--- config.mk ---
export PLATFORM = ihp-sg13g2
export DESIGN_NAME = sprite_store_n
export DESIGN_NICKNAME = d
export VERILOG_FILES = /design/src/rtl/sprite_store_n.sv
export SDC_FILE = /design/constraint.sdc
export NUM_CORES = 1
export LEC_CHECK = 0
export CAP_MARGIN = 10
export CORE_MARGIN = 20
export CORE_UTILIZATION = 25
export CTS_CLUSTER_DIAMETER = 40
export DETAILED_ROUTE_END_ITERATION = 6
export DONT_BUFFER_PORTS = 1
export MAX_ROUTING_LAYER = Metal4
export SLEW_MARGIN = 20
export SYNTH_ARGS = -nofsm -noshare
export SYNTH_HDL_FRONTEND = slang
export SYNTH_SLANG_ARGS = --single-unit
--- constraint.sdc ---
create_clock -name clk -period 1.9 [get_ports clk]
set_clock_uncertainty 0.05 [all_clocks]
set_input_delay 0 -clock clk [delete_from_list [all_inputs] [get_ports clk]]
set_output_delay 0 -clock clk [all_outputs]
set_load 0.02 [all_outputs]
--- src/rtl/sprite_store_n.sv ---
// sprite_store_n -- per-line sprite store for the PPU.
//
// During OAM scan, in-range sprites are captured into up to SLOTS slots.
// Each slot holds the OAM index, the line offset and the X position. During
// render, the pixel X counter is compared against every occupied slot. The
// lowest-numbered matching slot is captured into the hit_* registers one
// cycle later. Fetched slots are retired, so sprites that overlap at the
// same X are served in turn.
//
// Optional build macro: SPRITE_STORE_READBACK_EN adds the debug ports
// rd_slot/rd_data. The default build (macro undefined) has no readback.
//
// Ports:
//   clk         PPU clock, rising edge
//   rst_n       synchronous active-low reset
//   scan_start  pulse: begin a new line, empty the store
//   store_req   store the current scanned sprite this cycle
//   store_idx   OAM index of the scanned sprite
//   store_line  line within the sprite
//   store_x     sprite X
//   match_en    render active, enables comparison
//   pix_x       current pixel X
//   fetch_done  pulse: the sprite held in hit_* has been fetched
//   count       slots filled this line (not decremented by retire)
//   full        count == SLOTS
//   overflow    sticky: a store_req was dropped this line
//   hit         a match is held in hit_*
//   hit_slot    slot number of the held match
//   hit_idx     OAM index of the held match
//   hit_line    line offset of the held match
//   rd_slot     (readback only) slot to inspect
//   rd_data     (readback only) {valid, x, idx, line} of rd_slot, 0 if out of range
//
// Handshake semantics: store_req and fetch_done are single-cycle strobes
// with no back-pressure. A store_req is always consumed on the edge where it
// is sampled: it is either written or dropped and flagged in overflow.
// fetch_done is consumed only while hit=1 and is ignored otherwise.
// hit acts as the valid of the hit_* bundle, and fetch_done acts as its
// ready. hit_* hold until that pair completes.

module sprite_store_n #(
   parameter int SLOTS  = 10,
   parameter int IDX_W  = 6,
   parameter int LINE_W = 4,
   parameter int X_W    = 8,
   localparam int CNT_W  = $clog2(SLOTS + 1),
   localparam int SLOT_W = (SLOTS > 1) ? $clog2(SLOTS) : 1
) (
   input  logic              clk,
   input  logic              rst_n,
   input  logic              scan_start,
   input  logic              store_req,
   input  logic [IDX_W-1:0]  store_idx,
   input  logic [LINE_W-1:0] store_line,
   input  logic [X_W-1:0]    store_x,
   input  logic              match_en,
   input  logic [X_W-1:0]    pix_x,
   input  logic              fetch_done,
`ifdef SPRITE_STORE_READBACK_EN
   input  logic [SLOT_W-1:0] rd_slot,
   output logic [X_W+IDX_W+LINE_W:0] rd_data,
`endif
   output logic [CNT_W-1:0]  count,
   output logic              full,
   output logic              overflow,
   output logic              hit,
   output logic [SLOT_W-1:0] hit_slot,
   output logic [IDX_W-1:0]  hit_idx,
   output logic [LINE_W-1:0] hit_line
);

   localparam logic [CNT_W-1:0] SLOTS_CNT = CNT_W'(SLOTS);

   logic [SLOTS-1:0]  valid;
   logic [SLOTS-1:0]  valid_nxt;
   logic [IDX_W-1:0]  slot_idx  [SLOTS];
   logic [LINE_W-1:0] slot_line [SLOTS];
   logic [X_W-1:0]    slot_x    [SLOTS];

   logic              store_ok;
   logic              retire;
   logic              wr_en;
   logic [SLOT_W-1:0] wr_slot;
   logic [SLOT_W-1:0] wr_at;
   logic              cand_found;
   logic [SLOT_W-1:0] cand_slot;

   assign full     = (count == SLOTS_CNT);
   assign store_ok = store_req && !full;
   assign retire   = fetch_done && hit;
   // count is monotonic within a line, so the next free slot is count itself.
   assign wr_slot  = SLOT_W'(count);
   // A scan_start empties the store, so a store in that cycle lands in slot 0.
   assign wr_at    = scan_start ? '0 : wr_slot;
   assign wr_en    = rst_n && store_req && (scan_start || !full);

   // Priority encoder: walk from the top so the lowest candidate wins.
   always_comb begin
      cand_found = 1'b0;
      cand_slot  = '0;
      for (int i = SLOTS - 1; i >= 0; i--) begin
         if (valid[i] && (slot_x[i] == pix_x)) begin
            cand_found = 1'b1;
            cand_slot  = SLOT_W'(i);
         end
      end
   end

   // The store target (slot count) is always above any hit_slot (< count),
   // so setting one bit and clearing another never collide.
   always_comb begin
      valid_nxt = valid;
      if (store_ok) valid_nxt[wr_slot]  = 1'b1;
      if (retire)   valid_nxt[hit_slot] = 1'b0;
   end

   // Slot payload has no reset; only the valid bits qualify it.
   always_ff @(posedge clk) begin
      if (wr_en) begin
         slot_idx[wr_at]  <= store_idx;
         slot_line[wr_at] <= store_line;
         slot_x[wr_at]    <= store_x;
      end
   end

   always_ff @(posedge clk) begin
      if (!rst_n) begin
         valid    <= '0;
         count    <= '0;
         overflow <= 1'b0;
         hit      <= 1'b0;
         hit_slot <= '0;
         hit_idx  <= '0;
         hit_line <= '0;
      end else if (scan_start) begin
         valid    <= '0;
         count    <= '0;
         overflow <= 1'b0;
         hit      <= 1'b0;
         hit_slot <= '0;
         hit_idx  <= '0;
         hit_line <= '0;
         if (store_req) begin
            valid[0] <= 1'b1;
            count    <= CNT_W'(1);
         end
      end else begin
         valid <= valid_nxt;
         if (store_ok)
            count <= count + CNT_W'(1);
         if (store_req && full)
            overflow <= 1'b1;
         // Retire and capture are exclusive: retire needs hit=1, capture needs
         // hit=0. The next capture therefore sees the updated valid bits.
         if (retire)
            hit <= 1'b0;
         if (match_en && !hit && cand_found) begin
            hit      <= 1'b1;
            hit_slot <= cand_slot;
            hit_idx  <= slot_idx[cand_slot];
            hit_line <= slot_line[cand_slot];
         end
      end
   end

`ifdef SPRITE_STORE_READBACK_EN
   localparam logic [SLOT_W:0] SLOTS_RD = (SLOT_W + 1)'(SLOTS);

   always_comb begin
      rd_data = '0;
      if ({1'b0, rd_slot} < SLOTS_RD)
         rd_data = {valid[rd_slot], slot_x[rd_slot], slot_idx[rd_slot], slot_line[rd_slot]};
   end
`endif

endmodule
* Word-level counts from Yosys, hierarchy flattened
Memory sizes are Yosys's and may differ from the RTL's. A register that Yosys moved wholly into a read port is not among the register bits.
Index checks and enable logic that the tools add are counted.
** Storage, ports and cells
- Register bits after elaboration :: 20
- Bits in writable memories :: 180
- Input port bits :: 32
- Output and inout bits :: 21
- Logic and storage cells :: 90
- Memories :: 3
** Memories
- slot_x :: words 10, width 8, rd ports 10, clocked after memory_dff 0, write ports 1, line 78 : logic [X_W-1:0] slot_x [SLOTS];
- slot_idx :: words 10, width 6, rd ports 1, clocked after memory_dff 1, write ports 1, line 76 : logic [IDX_W-1:0] slot_idx [SLOTS];
- slot_line :: words 10, width 4, rd ports 1, clocked after memory_dff 1, write ports 1, line 77 : logic [LINE_W-1:0] slot_line [SLOTS];
** Operators by class
- Add/sub/neg operators :: 1
- $lt $le $gt $ge :: 4
- Equal/unequal tests :: 11
- Muxes and demuxes :: 36
- Bitwise gates (word level) :: 4
- Reductions and logical operators :: 25
** Operators with widths (count)
- $eq A8 B8 Y1 :: 10
- $mux W4 :: 13
- $mux W10 :: 2
- $logic_and A1 B1 Y1 :: 19
- $mux W1 :: 19
- $and A10 B10 Y10 :: 1
- $lt A4 B5 Y1 const B :: 2
- $not A10 Y10 :: 1
- $or A10 B10 Y10 :: 1
- $demux W1 S4 :: 2
- $ge A4 B1 Y1 const B :: 2
- $add A4 B1 Y4 const B :: 1
- $eq A4 B4 Y1 const B :: 1
- $reduce_bool A2 Y1 :: 2
- $logic_not A1 Y1 :: 2
- $reduce_or A2 Y1 :: 1
- $logic_or A1 B1 Y1 :: 1
- $not A1 Y1 :: 1

* Longest topological paths before layout
Gate-level depths: netlist of the first run.
An unclocked memory read counts as a cell.
- Word-level depth :: 15
- Mapped depth :: 12
- Gate-level depth less buffers :: 8

* Least setup slack after synthesis of the first run
Ideal clock, no wire load.
- Kind :: reg-to-reg
- Start :: memory slot_x[8][7]
- End :: register hit_idx[0] (read register of slot_idx)
- Setup time :: 0.122 ns
- Data arrival time :: 1.346 ns
- Data required time :: 1.728 ns
- Setup slack :: 0.383 ns
- Cell stages (with the launch flop) :: 11
- Path buffers :: 2
- Clock period less this slack :: 1.517 ns
- Cells stage by stage :: dfrbpq_1 xor2_1 nor4_1 nand4_1 a221oi_1 o21ai_1 buf_1 a21o_1 buf_2 or4_1 nand4_1
** RTL lines
- start: declaration :: line 78
- end: declaration :: line 68 : output logic [IDX_W-1:0] hit_idx,

==> results.cfg, run 1 <==
[detailed_routing]
vias_per_cell = 5.87
detail_route.first_pass.iterations = 4
wl_per_cell_um = 32.0
drtIter0Drc = 443
drc_errors = 0
postRouteAntennaNets = 0
dr_total_vias = 7335
drt_wl_total_mm = 40.0

[final_layout]
design_area_um2 = 23100
area_delta_synth_final_pct = 22.6
drive_gt1_frac = 0.0881
multi_input_comb_area_um2 = 7620
n_fill_cell = 4746
seq_area_um2 = 10300
nets = 1254

[yosys]
synth.cell_area_um2 = 18800
yosys_warnings = 1
synth_xor_area_frac = 0.0640
synth.area.top_cells = dfrbpq_1 55%, mux2_1 16%, xor2_1 4.1%
yosysUniqueCellTypes = 32
synth-seq-cells = 210
seq_area_frac_synth = 0.546
syn_area_per_cell_um2 = 20.3
synth_cells = 927
yosysTopAreaCellShare = 0.546
synth_comb_area_leader = multiplexers
synth_simple_gate_area_frac = 0.132
synth.largest_area_cell = dfrbpq_1
synth_mux_area_frac = 0.156
synth_compound_area_frac = 0.0484

[worst_setup_path]
worstPathCellList = xor2_1 > nor3_1 > nand4_1 > and4_2 > buf_2 > a21o_1 > a21o_1 > buf_1 > or4_1 > nand4_1
startpoint_type = register
slowest_stage = or4_1
cp-end-kind = register
r2r.worst_path.cells = 10
cp_data_required_time_ns = 2.02
cp.arrival_ns = 1.91
timing.rr.start = slot_x[6][1]
rrSetupSlack_ns = 0.12
slowest_delay_ns = 0.24
crit-reg2reg-capture = hit_idx[2]
cp_max_fo = 5
critPathKind = reg -> reg

[power_and_ir_drop]
p_sw_frac = 0.158
power.density_nw_per_um2 = 514
p_comb_frac = 0.042
p_leak_nw = 3290
internal-power_w = 0.00998
power_frac_seq = 0.531
pwr-share-clk = 0.427
ir_worst_vdd_mv = 7.03
p_sw_w = 0.00188

[worst_hold_path]
min_path_type = in -> reg
hold_depth = 3
worstHoldStart = rst_n
min_to = hit_slot[0]

[clock_network]
cts_buffers = 43
path_clk_slew_ns = 0.02
clock-sinks = 210
cts_tree = built
ctsRootBufferMaster = buf_8
clockBufferDepth = 3
clk_latency_ns = 0.31
htreeDepth = 3

[sta]
report.final.slew_viol_count = 0
period_needed_ns = 1.78
setup_violations = 0
hold_viol_final = 0
timing.final.ws_setup_ns = 0.115
worst_pin_slew_ns = 0.409
fin_crit_sh = 0.939
maxSlewHeadroom = 0.837
timing.fmax_ghz = 0.560
fin_setup_tns_ns = 0
drv_fanout = 0
fin_hold_ws_ns = 0.0273

[global_routing]
grt-ovfl-total = 0
track_usage = 0.0714
grt_pass1_vias = 7603
grt_max_degree = 12
grt_pass1_wl_mm = 57.6
antenna_found_initial = 2

[die]
initial_core_util = 0.256
rows = 71
io_pins = 53
num_tap_cells = 0
core_region_area_um2 = 73600
die_area_um2 = 98900
die_y_um = 314
die_w_um = 314

[placed_design]
port_buffers = 0
postPlaceCellArea_um2 = 20200
dp_hpwl_mm = 28.5
dpl_worst_slack_ns = -0.0219
gp_congestion = 0.569

[run]
cap_violations = 0

[status]
status = finished clean
## synth_stat cells
master and number:
nand2b_1 15, nor3_1 21, buf_8 9, nand3_1 16
xnor2_1 30, or3_1 3, or2_1 13, nand2_1 36
a21oi_1 28, or4_1 12, mux2_1 162, nand4_1 30
nor2_1 46, and4_1 9, and2_1 8, nor4_1 11
xor2_1 53, and3_1 13, tiehi 1, a21o_1 2
a22oi_1 1, buf_2 15, nand3b_1 2, nor2b_1 19
buf_1 59, o21ai_1 46, nand2_2 1, inv_1 38
a221oi_1 14, dfrbpq_1 210, nor4_2 3, buf_4 1
## layer usage
layer / wire (um) / track usage
Metal3: 18000 / 0.0841
Metal2: 21200 / 0.127
Metal4: 872 / 0
Metal5: 0 / -
## cell usage in the layout (no fill, tap or decap), drive strengths merged
master and count:
nor2b 19, antennanp 2, a22oi 1, xnor2 30, and2 8, or2 13, or4 12, and3 13
xor2 53, and4 9, o21ai 46, or3 3, nor4 14, inv 58, nand2 37, buf 151
a221oi 14, tiehi 210, dfrbpq 210, nand3b 2, mux2 162, nor2 46, dlygate4sd3 25, nand4 30
nand3 16, nand2b 15, a21oi 28, nor3 21, a21o 2
## per-stage QoR
stage	total power, W	std cells	utilization
after floorplan	0.00671	1136	-
after global placement	0.00671	1124	0.274
after detailed placement	0.00672	1124	0.274
after CTS	0.0119	1221	0.310
after global routing	0.0122	1250	0.314
final	0.0119	1250	0.314
## repair_timing
item	in CTS	in global routing
setup endpoints to repair	6	12
hold buffers	25	0
setup buffers	1	8
endpoints found under the hold margin	200	0
pin swaps	2	18
gates resized for setup	2	19
## cell families (layout without fill, tap and decap cells)
kind of cell	count (synthesis)	count (layout)
AOI/OAI and AO/OA	91	91
buffers and inverters	122	234
and+or+nand+nor	258	258
DFF	210	210
xor gates and xnor gates	83	83
muxes	162	162
other	1	212
## cell type report
| cell class | count | share of cell area |
|---|---|---|
| diodes | 2 | 0.000471 |
| clock buffers | 51 | 0.0898 |
| clock inverters | 20 | 0.00581 |
| inverters | 38 | 0.00896 |
| multi-input cells | 594 | 0.330 |
| flip-flops and latches | 210 | 0.446 |
| tie cells | 210 | 0.0660 |
| repair buffers | 125 | 0.0536 |
## worst max-delay path: cells and delay by family (launching register included)
family | cells | cell delay, ns
AOI/OAI and AO/OA | 2 | 0.26
xor gates and xnor gates | 1 | 0.10
buffers and inverters | 2 | 0.23
DFF | 1 | 0.18
and+or+nand+nor | 5 | 0.83
## power by group through the flow
stage	clock (W)	sequential (W)	combinational [W]
global route	0.00529	0.00631	0.000552
detailed placement	0	0.00634	0.000379
floorplan	0	0.00631	0.000396
CTS	0.00511	0.00630	0.000471
finish	0.00507	0.00630	0.000497
global placement	0	0.00634	0.000373
## state kept, by name (all words and copies together), names as in the netlist
signal	count
slot_x	80
slot_idx	60
slot_line	40
valid	10
hit_idx	6
count	4
hit_line	4
hit_slot	4
hit	1
overflow	1
## worst max path at each step
stage	slack (ns)	to	depth (start not counted)	start
after CTS	0.02	hit_idx[2]	9	slot_x[1][0]
final	0.12	hit_idx[2]	10	slot_x[6][1]
after global routing	-0.003	hit_idx[5]	11	slot_x[7][2]
after detailed placement	-0.02	hit_idx[4]	10	slot_x[9][2]
after global placement	-0.03	hit_idx[4]	10	slot_x[9][4]
after floorplan	0.38	hit_idx[0]	10	slot_x[8][7]
(Power assumes the default switching activity.)
==> run 2, diff against run 1 <==
--- a/config.mk
+++ b/config.mk
@@ -5,6 +5,7 @@
 export SDC_FILE = /design/constraint.sdc
 export NUM_CORES = 1
 export LEC_CHECK = 0
+export ABC_AREA = 1
 export CAP_MARGIN = 10
 export CORE_MARGIN = 20
 export CORE_UTILIZATION = 25
==> run 2 against run 1 <==
Against the previous run: sequential power grew 4.1%; critical path depth grew 12; sequential share of layout area shrank 3.8 points; clock power grew 31%; clock-buffer cell count grew 14; synthesized cell count grew 35%; cell count grew 32%; wire length grew 7.5%; synthesized area grew 7.8%; hold slack is essentially flat; via count grew 28%; total power grew 18%; largest cell class unchanged.
==> results.cfg, run 2 <==
[detailed_routing]
wl_metal3_mm = 18.4
dr_total_vias = 9354
detail_route.first_pass.iterations = 4
drc_errors = 0
postRouteAntennaNets = 0
drt_wl_total_mm = 43.0
wl_metal4_mm = 1.39
drtIter0Drc = 454
wl_metal2_mm = 23.2
vias_per_cell = 5.65
wl_per_cell_um = 26.0

[sta]
hold_viol_final = 0
timing.final.ws_setup_ns = 0.112
timing.fmax_ghz = 0.559
period_needed_ns = 1.79
fin_crit_sh = 0.941
maxSlewHeadroom = 0.880
fin_setup_tns_ns = 0
worst_pin_slew_ns = 0.302
report.final.slew_viol_count = 0
drv_fanout = 0
fin_hold_ws_ns = 0.0272
setup_violations = 0

[power_and_ir_drop]
pwr-share-clk = 0.478
p_comb_frac = 0.052
p_sw_w = 0.00241
power_frac_seq = 0.470
power.density_nw_per_um2 = 552
ir_worst_vdd_mv = 13.1
internal-power_w = 0.0115
p_leak_nw = 3550
p_sw_frac = 0.173

[clock_network]
htreeDepth = 3
clock-sinks = 210
path_clk_slew_ns = 0.02
ctsRootBufferMaster = buf_16
cts_tree = built
clockBufferDepth = 3
clk_latency_ns = 0.27
cts_buffers = 52

[yosys]
synthTopCellsByCount = 229 x nand2_1, 210 x dfrbpq_1, 189 x o21ai_1, 100 x nor2_1, 77 x a21oi_1
yosys_warnings = 1
yosysUniqueCellTypes = 34
synth.largest_area_cell = dfrbpq_1
yosysTopAreaCellShare = 0.507
synth.area.top_cells = dfrbpq_1 51%, o21ai_1 8.4%, nand2_1 8.2%
syn_area_per_cell_um2 = 16.2
yosys.cell_count.top_type = nand2_1
synth_cells = 1256
synth-seq-cells = 210
synth.cell_area_um2 = 20300
synth_ff_type = dfrbpq_1
seq_area_frac_synth = 0.507

[die]
die_w_um = 325
core_region_area_um2 = 79600
num_tap_cells = 0
die_y_um = 325
io_pins = 53
die_area_um2 = 106000
initial_core_util = 0.255
rows = 74

[placed_design]
port_buffers = 0
dpl_worst_slack_ns = 0.0271
placed_cells = 1531
dp_hpwl_mm = 32.3
gp_congestion = 0.593

[final_layout]
diodes = 0
layout_commonest_cell = nand2_1
stdcell_count = 1655
drive_gt1_frac = 0.158
largestRegisters = slot_x (80), slot_idx (60), slot_line (40)
nets = 1655
mostFrequentLayoutCells = 225 x nand2_1, 210 x tiehi, 207 x dfrbpq_1
largest-register = slot_x
largest_register_ff_count = 80
area_delta_synth_final_pct = 24.5

[global_routing]
antenna_found_initial = 0
grt-ovfl-total = 0
track_usage = 0.0724
grt_pass1_vias = 9358
grt_max_degree = 14
grt_pass1_wl_mm = 65.1

[worst_hold_path]
min_path_type = in -> reg

[worst_setup_path]
critPathKind = reg -> reg
cp_max_fo = 7
cp.arrival_ns = 1.88
cp_data_required_time_ns = 1.99
cp-end-kind = register
startpoint_type = register

[run]
cap_violations = 0

[status]
status = finished clean
## run 2: changes by cell type in the layout (fill, tap and decap cells not counted), moves of 48 or more
cell     previous run  this run
a21oi_1            28        76
nand3_1            16        66
mux2_1            162         0
nand2_1            35       225
nor2_1             46        98
buf_1              70       129
o21ai_1            46       189
## run 2: logic make-up after synthesis
kind of cell	count (synthesis)	share of synthesized area
simple gates	564	0.239
compound gates	294	0.139
flops	210	0.507
buf+inv	159	0.0954
xor+xnor	28	0.0200
other cells	1	0.000357
## run 2: area by class of cell
cell class                 instances  area (um2)
tie                              210        1520
fill                            5212       54300
inverter                          77         506
clock inverter                    21         156
multi-input combinational        886        8150
sequential                       210       10300
clock buffer                      65        2840
timing repair buffer             186        1810
## run 2: final timing paths
kind	start	end	slack [ns]	depth (start not counted)
max	slot_x[9][1]	hit_idx[4]	0.11	22
min	match_en	hit_idx[5]	0.03	5
max reg2reg	slot_x[9][1]	hit_idx[4]	0.11	22
min reg2reg	slot_line[6][2]	slot_line[6][2]	0.24	2
## run 2: repair_timing
action,in CTS,in global routing
pin swaps,0,16
hold buffers,24,0
resized for setup,1,36
endpoints found under the hold margin,77,0
setup buffers,0,14
setup endpoints to repair,1,15
## run 2: critical path: stages (launching register included)
cell and delay [ns]:
dfrbpq_1 0.17, inv_2 0.04, nor2_1 0.04, nor2_2 0.06
nand2_1 0.06, nor2_1 0.06, nor2b_2 0.12, nand2_1 0.09
nand2_2 0.05, nand2_2 0.05, nand2_2 0.04, nand2_2 0.05
nand2_2 0.03, nand2_2 0.04, nand2_2 0.05, nand2_2 0.12
buf_8 0.13, buf_2 0.09, nand2_1 0.04, nand3_1 0.10
nand2_2 0.07, nand2_2 0.05, a21oi_2 0.06
## run 2: metal layers
metal,vias to the layer above,global-route usage,share of wire
Metal5,-,-,0
Metal4,0,0,0.032
Metal3,211,0.0823,0.43
Metal2,4287,0.132,0.54
Metal1,4856,-,-
## run 2: power groups by stage
stage	Combinational [W]	Sequential, W	Clock (W)
6_report	0.000725	0.00656	0.00666
5_1_grt	0.000820	0.00659	0.00689
4_1_cts	0.000714	0.00656	0.00669
3_5_place_dp	0.000671	0.00660	0
3_3_place_gp	0.000656	0.00659	0
2_1_floorplan	0.000576	0.00655	0
## run 2: through the flow
stage | instance area [um2] | util | power [W]
after global routing | 25300 | 0.318 | 0.0143
after global placement | 21600 | 0.271 | 0.00725
final | 25300 | 0.318 | 0.0139
after floorplan | 21800 | - | 0.00713
after CTS | 25000 | 0.314 | 0.0140
after detailed placement | 21600 | 0.271 | 0.00728
==> run 3, diff against run 2 <==
==> constraint.sdc (replaced) <==
create_clock -name clk -period 1.8 [get_ports clk]
set_clock_uncertainty 0.05 [all_clocks]
set_input_delay 0 -clock clk [delete_from_list [all_inputs] [get_ports clk]]
set_output_delay 0 -clock clk [all_outputs]
set_load 0.02 [all_outputs]
==> run 3 against run 2 <==
Against the previous run: the run now ends with negative setup slack unresolved; via count increased by 0.30%; global-route usage increased by 0.077 points; cell count increased by 0.91%; largest cell class unchanged.
==> results.cfg, run 3 (same netlist as run 2, synthesis figures left out) <==
[sta]
period_needed_ns = 1.82
fin_hold_ws_ns = 0.0252
worst_pin_slew_ns = 0.353
timing.final.ws_setup_ns = -0.0175
hold_viol_final = 0
report.final.slew_viol_count = 0
drv_fanout = 0
setup_violations = 2
maxSlewHeadroom = 0.859
rsz0062_at_grt = true
fin_setup_tns_ns = -0.0211
timing.fmax_ghz = 0.550
fin_crit_sh = 1.01

[detailed_routing]
drtIter0Drc = 441
postRouteAntennaNets = 0
dr_total_vias = 9382
vias_per_cell = 5.62
drt_wl_total_mm = 43.4
wl_metal3_mm = 18.2
wl_metal4_mm = 1.45
drc_errors = 0
wl_per_cell_um = 26.0
detail_route.first_pass.iterations = 5
wl_metal2_mm = 23.8

[clock_network]
cts_tree = built
clockBufferDepth = 3
clock-sinks = 210
path_clk_slew_ns = 0.02
clk_latency_ns = 0.27
cts_buffers = 51
ctsRootBufferMaster = buf_16
htreeDepth = 3

[final_layout]
diodes = 0
area_delta_synth_final_pct = 27.7
fin_util = 0.326
largestRegisters = slot_x (80), slot_idx (60), slot_line (40)
stdcell_count = 1670
largest-register = slot_x
drive_gt1_frac = 0.196
layout_commonest_cell = nand2_1
mostFrequentLayoutCells = 212 x nand2_1, 210 x tiehi, 203 x dfrbpq_1
nets = 1667
largest_register_ff_count = 80

[worst_hold_path]
min_path_type = in -> reg

[die]
core_region_area_um2 = 79600
die_w_um = 325
initial_core_util = 0.255
die_y_um = 325
io_pins = 53
rows = 74
die_area_um2 = 106000
num_tap_cells = 0

[worst_setup_path]
path_delay_family = simple AND/OR/NAND/NOR gates
slowest_stage = dfrbpq_1
cp_max_fo = 5
startpoint_type = register
worstPathCellList = xnor2_1 > nand2_1 > nor2_2 > nand3_1 > nand2_2 > nand2_2 > nand2_2 > nand2_2 > nand2_2 > nand2_2 > nand2_2 > nand2_2 > nand2_2 > buf_2 > buf_8 > buf_2 > nor2_2 > nor3_1 > nor2_1 > a21oi_2
worst-path-buf-inv = 3
slowest_delay_ns = 0.19
cp-end-kind = register
cp_data_required_time_ns = 1.90
path_common_cell = nand2_2
critPathKind = reg -> reg
cp.arrival_ns = 1.92

[power_and_ir_drop]
p_sw_w = 0.00258
internal-power_w = 0.0124
p_comb_frac = 0.053
ir_worst_vdd_mv = 14.6
pwr-share-clk = 0.485
p_sw_frac = 0.173
power.density_nw_per_um2 = 577
p_leak_nw = 3530
power_frac_seq = 0.462

[global_routing]
grt_pass1_wl_mm = 65.9
grt_pass1_vias = 9425
track_usage = 0.0732
grt_max_degree = 14
grt-ovfl-total = 0
antenna_found_initial = 0

[run]
cap_violations = 0

[status]
violations = negative setup slack
status = finished with violations

[placed_design]
dp_hpwl_mm = 32.5
gp_congestion = 0.602
port_buffers = 0
placed_cells = 1542
[run 3: changes by cell type in the layout (fill, tap and decap cells not counted), moves of 5 or more]
cell	delta
buf_8	+14
nand2_1	-13
inv_2	+7
nor2_2	+11
buf_2	+6
buf_1	-9
inv_1	-5
nor2_1	-11
nand2_2	+13
[run 3: routing by layer]
metal | track usage | part of all wire
Metal2 | 0.136 | 0.55
Metal3 | 0.0813 | 0.42
Metal4 | 0.000281 | 0.033
Metal5 | - | 0
[run 3: final cells by class]
cell class                 count  area, um2
fill                        5171      53700
inverter                      77        515
clock inverter                20        138
multi-input combinational    886       8290
timing repair buffer         199       2210
clock buffer                  68       2950
tie                          210       1520
sequential                   210      10300
[run 3: worst paths after layout]
path / start / end / slack (ns) / cells after the start
hold / removal: store_x[1] / slot_x[5][1] / 0.03 / 2
setup reg to reg: slot_x[8][3] / hit_line[0] / -0.02 / 20
setup / recovery: slot_x[8][3] / hit_line[0] / -0.02 / 20
hold reg to reg: slot_idx[6][0] / slot_idx[6][0] / 0.24 / 2
[run 3: power by group through the flow]
stage | Clock (W) | Combinational [W] | Sequential [W]
2_1_floorplan | 0 | 0.000608 | 0.00691
3_3_place_gp | 0 | 0.000706 | 0.00695
3_5_place_dp | 0 | 0.000727 | 0.00696
4_1_cts | 0.00727 | 0.000771 | 0.00692
5_1_grt | 0.00748 | 0.000899 | 0.00694
6_report | 0.00725 | 0.000792 | 0.00692
[run 3: repair_timing]
action,CTS,global route
resized for setup,29,66
endpoints found under the hold margin,67,0
setup endpoints to repair,11,40
pin swaps,9,32
hold buffers,23,0
setup buffers,11,9
[run 3: metrics by stage]
stage / worst slack, ns / total power [W] / area (um2)
global placement: -0.0429 / 0.00766 / 21800
global route: -0.114 / 0.0153 / 25900
finish: -0.0175 / 0.0150 / 25900
floorplan: 0.339 / 0.00752 / 21800
detailed placement: -0.210 / 0.00769 / 21800
CTS: 0.00406 / 0.0150 / 25500
